===== config.mk =====
export PLATFORM = asap7
export DESIGN_NAME = line_write_merger
export DESIGN_NICKNAME = d
export VERILOG_FILES = /design/src/rtl/lwm_pkg.sv /design/src/rtl/word_strb_merge.sv /design/src/rtl/line_write_merger.sv
export SDC_FILE = /design/constraint.sdc
export NUM_CORES = 1
export LEC_CHECK = 0
export BUFFER_PORTS_ARGS = -buffer_cell BUFx2_ASAP7_75t_R
export CAP_MARGIN = 10
export CORE_ASPECT_RATIO = 0.75
export CORE_MARGIN = 1.5
export CORE_UTILIZATION = 35
export CORNER = TC
export CTS_BUF_LIST = BUFx4_ASAP7_75t_R
export CTS_CLUSTER_SIZE = 24
export DETAILED_ROUTE_END_ITERATION = 10
export PLACE_DENSITY = 0.69
export SETUP_SLACK_MARGIN = 2.0
export SKIP_CTS_REPAIR_TIMING = 1
export SLEW_MARGIN = 20
export SYNTH_ARGS = -nofsm -noshare
export SYNTH_HDL_FRONTEND = slang
export SYNTH_SLANG_ARGS = --single-unit

===== constraint.sdc =====
# times in ps, capacitances in fF
create_clock -name clk -period 350 [get_ports clk]
set_input_delay 35 -clock clk [delete_from_list [all_inputs] [get_ports clk]]
set_output_delay 35 -clock clk [all_outputs]
set_load 2 [all_outputs]

===== src/rtl/lwm_pkg.sv =====
// Shared types and constants for the line write merger: FSM state encoding
// and the word/line/mask typedefs for a 256-bit line of eight 32-bit words.
package lwm_pkg;

  localparam int WORD_W         = 32;
  localparam int WORDS_PER_LINE = 8;
  localparam int OFFSET_W       = 3;
  localparam int LINE_ADDR_W    = 27;
  localparam int BYTES_PER_WORD = WORD_W / 8;

  typedef enum logic [1:0] {
    ST_EMPTY = 2'd0,
    ST_FILL  = 2'd1,
    ST_DRAIN = 2'd2
  } state_t;

  typedef logic [WORD_W-1:0]                         word_t;
  typedef logic [WORD_W*WORDS_PER_LINE-1:0]          line_t;
  typedef logic [BYTES_PER_WORD*WORDS_PER_LINE-1:0]  line_mask_t;
  typedef logic [LINE_ADDR_W-1:0]                    line_addr_t;

endpackage


===== src/rtl/word_strb_merge.sv =====
// Byte-strobe merge of one incoming store word into one word lane of the line
// buffer; unenabled or unstrobed bytes keep their previous contents and mask.
module word_strb_merge #(
  parameter int WORD_W = 32
) (
  input  logic                en,
  input  logic [WORD_W-1:0]   old_data,
  input  logic [WORD_W/8-1:0] old_mask,
  input  logic [WORD_W-1:0]   new_data,
  input  logic [WORD_W/8-1:0] strb,
  output logic [WORD_W-1:0]   merged_data,
  output logic [WORD_W/8-1:0] merged_mask
);

  localparam int BYTES = WORD_W / 8;

  // NOTE: every output gets a default before the loop so no path leaves a
  // variable unassigned, which would otherwise infer a latch.
  always_comb begin
    merged_data = old_data;
    merged_mask = old_mask;
    for (int b = 0; b < BYTES; b++) begin
      if (en && strb[b]) begin
        merged_data[8*b +: 8] = new_data[8*b +: 8];
        merged_mask[b]        = 1'b1;
      end
    end
  end

endmodule


===== src/rtl/line_write_merger.sv =====
// Coalesces word stores into one cache-line write: fills a line buffer until
// every byte is written, a store to another line arrives, or flush is raised.
module line_write_merger
  import lwm_pkg::*;
#(
  parameter int WORD_W         = lwm_pkg::WORD_W,
  parameter int WORDS_PER_LINE = lwm_pkg::WORDS_PER_LINE,
  parameter int ADDR_W         = 32
) (
  input  logic                                 clk,
  input  logic                                 rst_n,
  input  logic                                 wr_valid,
  output logic                                 wr_ready,
  input  logic [ADDR_W-1:0]                    wr_addr,
  input  logic [WORD_W-1:0]                    wr_data,
  input  logic [WORD_W/8-1:0]                  wr_strb,
  input  logic                                 flush,
  output logic                                 line_valid,
  input  logic                                 line_ready,
  output logic [ADDR_W-$clog2(WORDS_PER_LINE*WORD_W/8)-1:0] line_addr,
  output logic [WORD_W*WORDS_PER_LINE-1:0]     line_data,
  output logic [WORDS_PER_LINE*WORD_W/8-1:0]   line_wmask,
  output logic                                 idle
);

  localparam int BYTES      = WORD_W / 8;
  localparam int BYTE_OFF_W = $clog2(BYTES);
  localparam int OFF_W      = $clog2(WORDS_PER_LINE);
  localparam int LA_LSB     = BYTE_OFF_W + OFF_W;
  localparam int LA_W       = ADDR_W - LA_LSB;
  localparam int DATA_W     = WORD_W * WORDS_PER_LINE;
  localparam int MASK_W     = BYTES * WORDS_PER_LINE;

  state_t              state_q, state_d;
  logic [LA_W-1:0]     addr_q;
  logic [DATA_W-1:0]   data_q, data_d;
  logic [MASK_W-1:0]   mask_q, mask_d;
  logic [OFF_W-1:0]    offset;
  logic                line_match;
  logic                accept;
  logic                mask_full;
  logic                unused_addr_bits;

  assign offset           = wr_addr[BYTE_OFF_W +: OFF_W];
  assign line_match       = (wr_addr[ADDR_W-1:LA_LSB] == addr_q);
  assign unused_addr_bits = ^wr_addr[BYTE_OFF_W-1:0];

  assign wr_ready = (state_q == ST_EMPTY) ||
                    ((state_q == ST_FILL) && !(wr_valid && !line_match));
  assign accept   = wr_valid && wr_ready;

  // Word 0 sits in the most significant lane to match the read-side select.
  for (genvar k = 0; k < WORDS_PER_LINE; k++) begin : g_lane
    localparam int LANE = WORDS_PER_LINE - 1 - k;
    word_strb_merge #(.WORD_W(WORD_W)) u_merge (
      .en          (accept && (offset == OFF_W'(k))),
      .old_data    (data_q[LANE*WORD_W +: WORD_W]),
      .old_mask    (mask_q[LANE*BYTES +: BYTES]),
      .new_data    (wr_data),
      .strb        (wr_strb),
      .merged_data (data_d[LANE*WORD_W +: WORD_W]),
      .merged_mask (mask_d[LANE*BYTES +: BYTES])
    );
  end

  assign mask_full = &mask_d;

  always_comb begin
    state_d = state_q;
    unique case (state_q)
      ST_EMPTY: begin
        if (accept) state_d = mask_full ? ST_DRAIN : ST_FILL;
      end
      ST_FILL: begin
        // A matching write alongside flush is already folded into data_d.
        if ((accept && mask_full) || flush || (wr_valid && !line_match))
          state_d = ST_DRAIN;
      end
      ST_DRAIN: begin
        if (line_ready) state_d = ST_EMPTY;
      end
      default: state_d = ST_EMPTY;
    endcase
  end

  // NOTE: sequential state uses non-blocking assignments so every register
  // samples pre-edge values regardless of evaluation order.
  always_ff @(posedge clk) begin
    if (!rst_n) begin
      state_q <= ST_EMPTY;
      addr_q  <= '0;
      // NOTE: the line buffer is reset because discarded partial lines must
      // not leak stale bytes, and unwritten bytes must read as zero.
      data_q  <= '0;
      mask_q  <= '0;
    end else begin
      state_q <= state_d;
      if (accept) begin
        data_q <= data_d;
        mask_q <= mask_d;
        if (state_q == ST_EMPTY) addr_q <= wr_addr[ADDR_W-1:LA_LSB];
      end else if ((state_q == ST_DRAIN) && line_ready) begin
        data_q <= '0;
        mask_q <= '0;
      end
    end
  end

  assign line_valid = (state_q == ST_DRAIN);
  assign line_addr  = addr_q;
  assign line_data  = data_q;
  assign line_wmask = mask_q;
  assign idle       = (state_q == ST_EMPTY);

endmodule


==> results of run 1 <==
## cells in the final DEF, fill, tap and decap left out, types with 4 or more instances in the layout
cell type  synthesis  final
BUFx2             91    536
INVx1            323    323
DFFHQNx1         317    317
NOR2x1           290    290
AND3x1           231    229
OA21x2           197    197
AO21x1           163    145
AND2x2           103    103
BUFx3             30     94
BUFx4              0     75
OA211x2           37     37
BUFx6f             8     30
AO21x2             0     20
AND4x1            19     19
INVx2              0     18
XOR2x1            16     16
XOR2x2            11     11
AO31x2            11     11
BUFx10             0      4
## path summary, 6_finish.rpt
path                       start              to  slack (ps)  cells after the start
setup / recovery    line_addr[5]      state_q[0]         -56                     11
hold reg to reg   line_data[237]  line_data[237]          76                      2
hold / removal        wr_addr[3]   line_wmask[2]          11                      4
setup reg to reg    line_addr[5]      state_q[0]         -56                     11
## per-stage QoR
stage,worst slack [ps],utilization [%],cell area [um2]
2_1_floorplan,-14.98,-,223.3
3_3_place_gp,-40.52,41.41,259.4
3_5_place_dp,-42.92,41.41,259.4
4_1_cts,-50.86,42.84,268.3
5_1_grt,-57.95,44.71,280.1
6_report,-56.33,44.71,280.1
## tightest hold or removal path, cell delays in order
cell    delay, ps
BUFx2          27
AND4x1         25
AO21x1         21
AND2x2         18
## area by class of cell
class                      count  area (um2)  area share (%)
inverter                     323       14.13           5.045
tap                          201       5.861           2.093
clock buffer                  75       7.655           2.733
clock inverter                21       1.298          0.4633
multi-input combinational   1093       104.9           37.47
sequential                   317       92.44           33.01
timing repair buffer         668       53.74           19.19
## sequential cells by signal, summed over array words and instances (netlist names)
| register | count |
|---|---|
| line_data | 256 |
| line_wmask | 32 |
| state_q | 2 |
| line_addr | 27 |
## synth_stat cells (all sizes together)
library cell / number / area [um2]
AND2: 103 / 9.010
AND3: 231 / 20.21
AND4: 19 / 1.939
AND5: 2 / 0.5832
AO21: 163 / 14.26
AO31: 11 / 2.566
AOI211: 1 / 0.1750
BUF: 129 / 10.42
DFFHQN: 317 / 92.44
INV: 323 / 14.13
NAND2: 3 / 0.2624
NAND3: 1 / 0.1604
NOR2: 290 / 25.37
OA21: 197 / 20.11
OA211: 37 / 4.316
OAI21: 1 / 0.1166
OR2: 5 / 0.4374
XOR2: 27 / 4.564
## cell families (layout without fill, tap and decap cells)
family          Yosys count  after routing  share of synthesized area [%]
compound gates          410            412                          18.79
xor+xnor                 27             27                          2.064
buf+inv                 452           1087                          11.11
flops                   317            317                          41.82
simple gates            654            654                          26.22
## power by group
| part | leakage [nW] | switching (W) | total [W] | internal, W |
|---|---|---|---|---|
| clock | 10.2 | 0.000418 | 0.000813 | 0.000394 |
| sequential | 69.6 | 0.0000230 | 0.00114 | 0.00112 |
| combinational | 223 | 0.000259 | 0.000483 | 0.000224 |
| total | 303 | 0.000700 | 0.00244 | 0.00174 |
## metal layers
| metal | global-route usage (%) | vias to the layer above | part of all wire, % |
|---|---|---|---|
| M1 | - | 7082 | - |
| M2 | 21.35 | 9755 | 38 |
| M3 | 16.92 | 1263 | 44 |
| M4 | 4.458 | 297 | 13 |
| M5 | 2.506 | 0 | 4.5 |
| M6 | 0 | 0 | 0 |
| M7 | 0 | - | 0 |
==> impl_metrics.ini, run 1 <==
[critical_path]
crit_buf_inv = 1
cp_top_family = simple AND/OR/NAND/NOR gates
critPathMostFrequentCell = AND4x1
cp_cell_sequence = XOR2x1, AND4x1, AND5x2, AO31x2, BUFx6f, AO31x2, AND4x1, AND4x1, NAND2x1, OA21x2, OA211x2
slowest_delay_ps = 62
start_kind = register
crit_path_end_kind = register
crit_type = reg -> reg
arrival_ps = 500
slowest_stage = DFFHQNx1
required_ps = 443
critPathMaxFanout = 12

[global_routing]
grt-ovfl-total = 0
gr-usage-all-layers_pct = 9.194
grt_first_pass_wirelength_um = 9280
grt_start_max_net_pins = 96
grt_pass1_vias = 16200

[final_layout]
drive_gt1_share_pct = 46.14
nNetsFinal = 2532
synthToLayoutAreaGrowth_pct = 26.69
n_antenna_cell = 0
fillCellCount = 3107
final_cells = 2698

[sta]
max_freq_ghz = 2.461
tns_ps = -8846
grt_setup_unrepaired = yes
period_minus_slack_ps = 406.3
fin_ws_ps = -56.33
finClkSkew_ps = 8.326
relSlewSlack_pct = 42.92
finalSetupViolations = 257
worst_slew_pin_slew_ps = 182.6
period_share_pct = 116.1
maxSlewViolCount = 0
hold_ws_ps = 11.11
finalHoldViolations = 0

[cts]
cts-root-buf = BUFx4
cts.sinks = 317
h-tree-depth = 2
tritoncts = built
clockBufferDepth = 3
clkLatencyLatePin_ps = 103
clkTransAtPathRegs_ps = 18
cts_made_buffers = 56

[power_and_ir_drop]
p_per_area_nw_per_um2 = 8705
leakage_nw = 302.9
power_w = 0.002438
ir_drop_mv = 2.927

[detailed_routing]
wl_m3_um = 2920
drc = 0
drt_iter0_markers = 397
wirelength_um = 6637
firstDrtPassIters = 4
routedWlPerCell_um = 2.460
ant_nets = 0
drt-m2-wl_um = 2547
vias_per_cell = 6.819
routed-via-count = 18400
wl_m4_um = 872

[job]
maxCapViolCount = 0

[synthesis]
synth.distinct_cells = 21
synth_seq_cells = 317
yosys_warnings = 1
yosysSeqAreaShare_pct = 41.82
synthCells = 1860
synth_fp_nets = 1933
syn_area_um2 = 221.1
avgSynthCellArea_um2 = 0.1189

[die]
floorplan.initialDensity_pct = 35.29
die_area_um2 = 792.9
dieWidth_um = 32.02
die_y_um = 24.76
ios = 391
rows = 80
core_um2 = 626.4

[placed_design]
gp_congestion = 0.5657
hpwl_um = 4767
port_buffers = 388
post-place-cells = 2450

[hold_path]
hold_path.class = in -> reg

[status]
violations = setup timing
status = finished with violations
Note: power is estimated with default switching activity, not from simulation.
==> run 2: changes to the inputs <==
--- a/config.mk
+++ b/config.mk
@@ -8,7 +8,7 @@
 export BUFFER_PORTS_ARGS = -buffer_cell BUFx2_ASAP7_75t_R
 export CAP_MARGIN = 10
 export CORE_ASPECT_RATIO = 0.75
-export CORE_MARGIN = 1.5
+export CORE_MARGIN = 1
 export CORE_UTILIZATION = 35
 export CORNER = TC
 export CTS_BUF_LIST = BUFx4_ASAP7_75t_R
==> run 2 against run 1 <==
The flow still finishes with violations (setup timing). Clock power down 4.8%. Sequential power about the same. Final area up 0.26%. Cell count increased by 0.26%. Wire length decreased by 3.5%. Clock-buffer cell count shrank 4. Clock skew rose by 2.0 ps. Highest routed layer unchanged. Die area decreased by 7.0%. Non-clock buffer count up 9. Setup slack improved by 3.6 ps.
==> impl_metrics.ini, run 2 (synthesized netlist as in run 1, its figures left out) <==
[final_layout]
synthToLayoutAreaGrowth_pct = 27.02
n_antenna_cell = 0
largest_register_ff_count = 256
area.sequential_um2 = 92.44
fillCellCount = 3058
drive_gt1_share_pct = 46.13
nNetsFinal = 2547
final_common_cell = BUFx2
multi_input_area_um2 = 105.7
final_cell_mix = 532 x BUFx2, 323 x INVx1, 317 x DFFHQNx1
final_cells = 2705

[die]
rows = 80
die_y_um = 23.76
ios = 391
die_area_um2 = 737.1
dieWidth_um = 31.02
core_um2 = 625.2
floorplan.initialDensity_pct = 35.36

[status]
violations = setup timing
status = finished with violations

[critical_path]
crit_type = reg -> reg
arrival_ps = 501
reg2reg_depth = 11
required_ps = 448
critPathMaxFanout = 22
start_kind = register
crit_path_end_kind = register

[hold_path]
hold_path.class = in -> reg
whs_path_depth = 5

[detailed_routing]
drc = 0
wirelength_um = 6403
drt-m2-wl_um = 2387
wl_m4_um = 789
routedWlPerCell_um = 2.367
firstDrtPassIters = 4
drt_iter0_markers = 354
ant_nets = 0
vias_per_cell = 6.844
dr.max_layer_used = M5
wl_m3_um = 2934
routed-via-count = 18510

[placed_design]
hpwl_um = 4406
pre_cts_slack_ps = -40.24
gp_congestion = 0.5875
post-place-cells = 2437
port_buffers = 388

[global_routing]
grt_pass1_vias = 16250
grt-ovfl-total = 0
grt_start_max_net_pins = 88
grt_first_pass_wirelength_um = 8805
gr-usage-all-layers_pct = 9.349

[job]
maxCapViolCount = 0

[cts]
cts_made_buffers = 55
clockBufferDepth = 3
cts.sinks = 317
cts-root-buf = BUFx4
clkLatencyLatePin_ps = 106
clkTransAtPathRegs_ps = 19
tritoncts = built
h-tree-depth = 2

[sta]
max_freq_ghz = 2.483
fin_ws_ps = -52.71
finClkSkew_ps = 10.33
finalSetupViolations = 259
finalHoldViolations = 0
worst_slew_pin_slew_ps = 139.4
maxSlewViolCount = 0
period_minus_slack_ps = 402.7
grt_setup_unrepaired = yes
period_share_pct = 115.1
relSlewSlack_pct = 56.44

[power_and_ir_drop]
leakage_nw = 305.6
p_per_area_nw_per_um2 = 8569
ir_drop_mv = 3.067
-- run 2: cell count changes in the layout (fill, tap and decap cells not counted), sizes merged --
cell,change
AO21,+7
BUF,+5
INV,-5
-- run 2: final timing paths --
| kind | from | endpoint | slack [ps] |
|---|---|---|---|
| setup / recovery | line_addr[16] | state_q[0] | -53 |
| hold reg to reg | line_data[163] | line_data[163] | 76 |
| setup reg to reg | line_addr[16] | state_q[0] | -53 |
| hold / removal | line_ready | state_q[0] | 12 |
-- run 2: worst max-delay path, cell delays in order, from the launching register on --
cell and delay, ps:
DFFHQNx1 62, XOR2x1 25, AND4x1 35, AND5x2 36, AO31x2 36, BUFx12f 28
AO21x1 21, AND4x1 36, AND4x1 34, NAND2x1 15, OA21x2 28, OA211x2 31
-- run 2: layout make-up --
cell class / count / area share [%]
Inverter: 323 / 5.031
Clock inverter: 16 / 0.3531
Multi-Input combinational cell: 1100 / 37.65
Sequential cell: 317 / 32.92
Tap cell: 201 / 2.087
Clock buffer: 71 / 2.581
Timing Repair Buffer: 677 / 19.38
-- run 2: report_power, final --
group / internal, W / switching [W] / total, W
logic: 0.000226 / 0.000262 / 0.000489
registers: 0.00112 / 0.0000233 / 0.00114
clock network: 0.000370 / 0.000403 / 0.000774
-- run 2: stage by stage --
| step | instance area [um2] | utilization (%) | total power [W] | setup TNS [ps] | hold slack [ps] |
|---|---|---|---|---|---|
| 2_1_floorplan | 223.3 | - | 0.001495 | -758.4 | 54.40 |
| 4_1_cts | 266.0 | 42.55 | 0.002354 | -6205 | -43.96 |
| 3_3_place_gp | 257.8 | 41.23 | 0.001606 | -3492 | 72.94 |
| 3_5_place_dp | 257.8 | 41.23 | 0.001611 | -4547 | 73.42 |
| 5_1_grt | 280.8 | 44.91 | 0.002478 | -9667 | 2.006 |
| 6_report | 280.8 | 44.91 | 0.002406 | -7022 | 12.32 |
-- run 2: routing by layer --
| metal | vias to the layer above | global-route usage (%) |
|---|---|---|
| M6 | 0 | 0 |
| M5 | 0 | 2.912 |
| M4 | 317 | 3.744 |
| M2 | 9788 | 21.45 |
| M3 | 1288 | 17.80 |
| M7 | - | 0 |
| M1 | 7120 | - |
==> run 3: changes to the inputs <==
--- a/config.mk
+++ b/config.mk
@@ -7,14 +7,16 @@
 export LEC_CHECK = 0
 export BUFFER_PORTS_ARGS = -buffer_cell BUFx2_ASAP7_75t_R
 export CAP_MARGIN = 10
+export CELL_PAD_IN_SITES_DETAIL_PLACEMENT = 2
+export CELL_PAD_IN_SITES_GLOBAL_PLACEMENT = 2
 export CORE_ASPECT_RATIO = 0.75
 export CORE_MARGIN = 1
-export CORE_UTILIZATION = 35
+export CORE_UTILIZATION = 32
 export CORNER = TC
 export CTS_BUF_LIST = BUFx4_ASAP7_75t_R
 export CTS_CLUSTER_SIZE = 24
 export DETAILED_ROUTE_END_ITERATION = 10
-export PLACE_DENSITY = 0.69
+export PLACE_DENSITY = 0.9
 export SETUP_SLACK_MARGIN = 2.0
 export SKIP_CTS_REPAIR_TIMING = 1
 export SLEW_MARGIN = 20
==> run 3 against run 2 <==
The flow still finishes with violations (setup timing). Sequential share of layout area is 0.53 points lower. Non-clock buffer count is the same. Combinational power grew 7.8%. Register-to-register slack got worse by 7 ps. Clock skew shrank 1.5 ps. Critical endpoint unchanged. First-iteration DRC count shrank 4.2%. Cell count rose by 0.92%. Critical path depth did not move. Fmax decreased by 1.8%. Total power rose by 4.5%. Setup slack worse by 7.3 ps. Clock power rose by 9.0%.
==> impl_metrics.ini, run 3 (synthesized netlist as in run 1, its figures left out) <==
[cts]
cts.sinks = 317
tritoncts = built
cts_made_buffers = 56
h-tree-depth = 2
clkLatencyLatePin_ps = 107
cts-root-buf = BUFx4
clkTransAtPathRegs_ps = 21
clockBufferDepth = 3

[final_layout]
multi_input_area_um2 = 106.7
final_cell_mix = 532 x BUFx2, 323 x INVx1, 317 x DFFHQNx1
design_area_um2 = 285.4
fillCellCount = 4397
final_common_cell = BUFx2
drive_gt1_share_pct = 46.69
largest_register_ff_count = 256
synthToLayoutAreaGrowth_pct = 29.11
post-route-util_pct = 41.54
nNetsFinal = 2550
area.sequential_um2 = 92.44
n_antenna_cell = 0
final_cells = 2730

[detailed_routing]
ant_nets = 0
routed-via-count = 19260
drt-m2-wl_um = 3066
wl_m4_um = 685
firstDrtPassIters = 4
wl_m3_um = 4034
routedWlPerCell_um = 2.978
drc = 0
drt_iter0_markers = 339
wirelength_um = 8130
vias_per_cell = 7.053

[sta]
grt_setup_unrepaired = yes
maxSlewViolCount = 0
relSlewSlack_pct = 65.42
finClkSkew_ps = 8.861
finalHoldViolations = 0
max_freq_ghz = 2.439
fin_ws_ps = -60.05
period_minus_slack_ps = 410.1
finalSetupViolations = 270
worst_slew_pin_slew_ps = 110.7
period_share_pct = 117.2

[status]
status = finished with violations
violations = setup timing

[placed_design]
place_area_um2 = 258.9
port_buffers = 388
post-place-cells = 2455
pre_cts_slack_ps = -45.63
hpwl_um = 5251
gp_congestion = 0.5741

[critical_path]
critPathMaxFanout = 13
start_kind = register
arrival_ps = 511
cp_cell_sequence = XOR2x1, AND4x1, AND5x2, AO31x2, BUFx6f, AO31x2, AND4x1, AND4x1, NAND2x1, OA21x2, OA211x2
slowest_delay_ps = 65
crit_path_end_kind = register
required_ps = 451
critPathMostFrequentCell = AND4x1
slowest_stage = DFFHQNx1
crit_type = reg -> reg

[die]
die_y_um = 24.76
core_um2 = 687.1
die_area_um2 = 801.0
rows = 84
dieWidth_um = 32.35
floorplan.initialDensity_pct = 32.17
ios = 391

[global_routing]
grt_pass1_vias = 17850
grt-ovfl-total = 0
gr-usage-all-layers_pct = 10.21
grt_start_max_net_pins = 96
grt_first_pass_wirelength_um = 10310

[power_and_ir_drop]
ir_drop_mv = 2.538
power_w = 0.002515
leakage_nw = 313.7
p_per_area_nw_per_um2 = 8810

[job]
maxCapViolCount = 0

[hold_path]
hold_path.class = in -> reg
## run 3: power breakdown
group,switching (W),internal (W)
clock network,0.000439,0.000406
logic,0.000283,0.000244
registers,0.0000245,0.00112
total,0.000746,0.00177
## run 3: area by class of cell
type / count / area share [%]
well taps: 211 / 2.156
clock inverters: 23 / 0.4955
multi-input cells: 1102 / 37.37
inverters: 323 / 4.950
clock buffers: 77 / 2.753
repair buffers: 677 / 19.89
flip-flops and latches: 317 / 32.39
## run 3: worst paths after layout
check | to | cells after the start | startpoint | slack (ps)
worst max-delay path | state_q[0] | 11 | line_addr[14] | -60
worst min-delay path | state_q[0] | 5 | line_ready | 11
worst max register to register | state_q[0] | 11 | line_addr[14] | -60
worst min register to register | line_data[230] | 2 | line_data[230] | 76
## run 3: critical path, delay by kind of cell (launching register included)
family	cells	cell delay (ps)
XOR/XNOR	1	29
flip-flops	1	65
buffers and inverters	1	30
AND/OR/NAND/NOR	5	154
AO/OA/AOI/OAI	4	121
## run 3: through the flow
| stage | hold WS [ps] | setup TNS (ps) |
|---|---|---|
| 2_1_floorplan | 54.40 | -758.4 |
| 3_3_place_gp | 72.98 | -5898 |
| 3_5_place_dp | 73.75 | -7482 |
| 4_1_cts | -45.68 | -8753 |
| 5_1_grt | 3.088 | -11219 |
| 6_report | 10.92 | -8546 |
## run 3: layer usage
metal  global-route usage (%)  vias up
M1                          -     7133
M2                      22.55    10660
M3                      20.90     1120
M4                      3.350      340
M5                      2.842        2
M6                          0        0
M7                          0        -
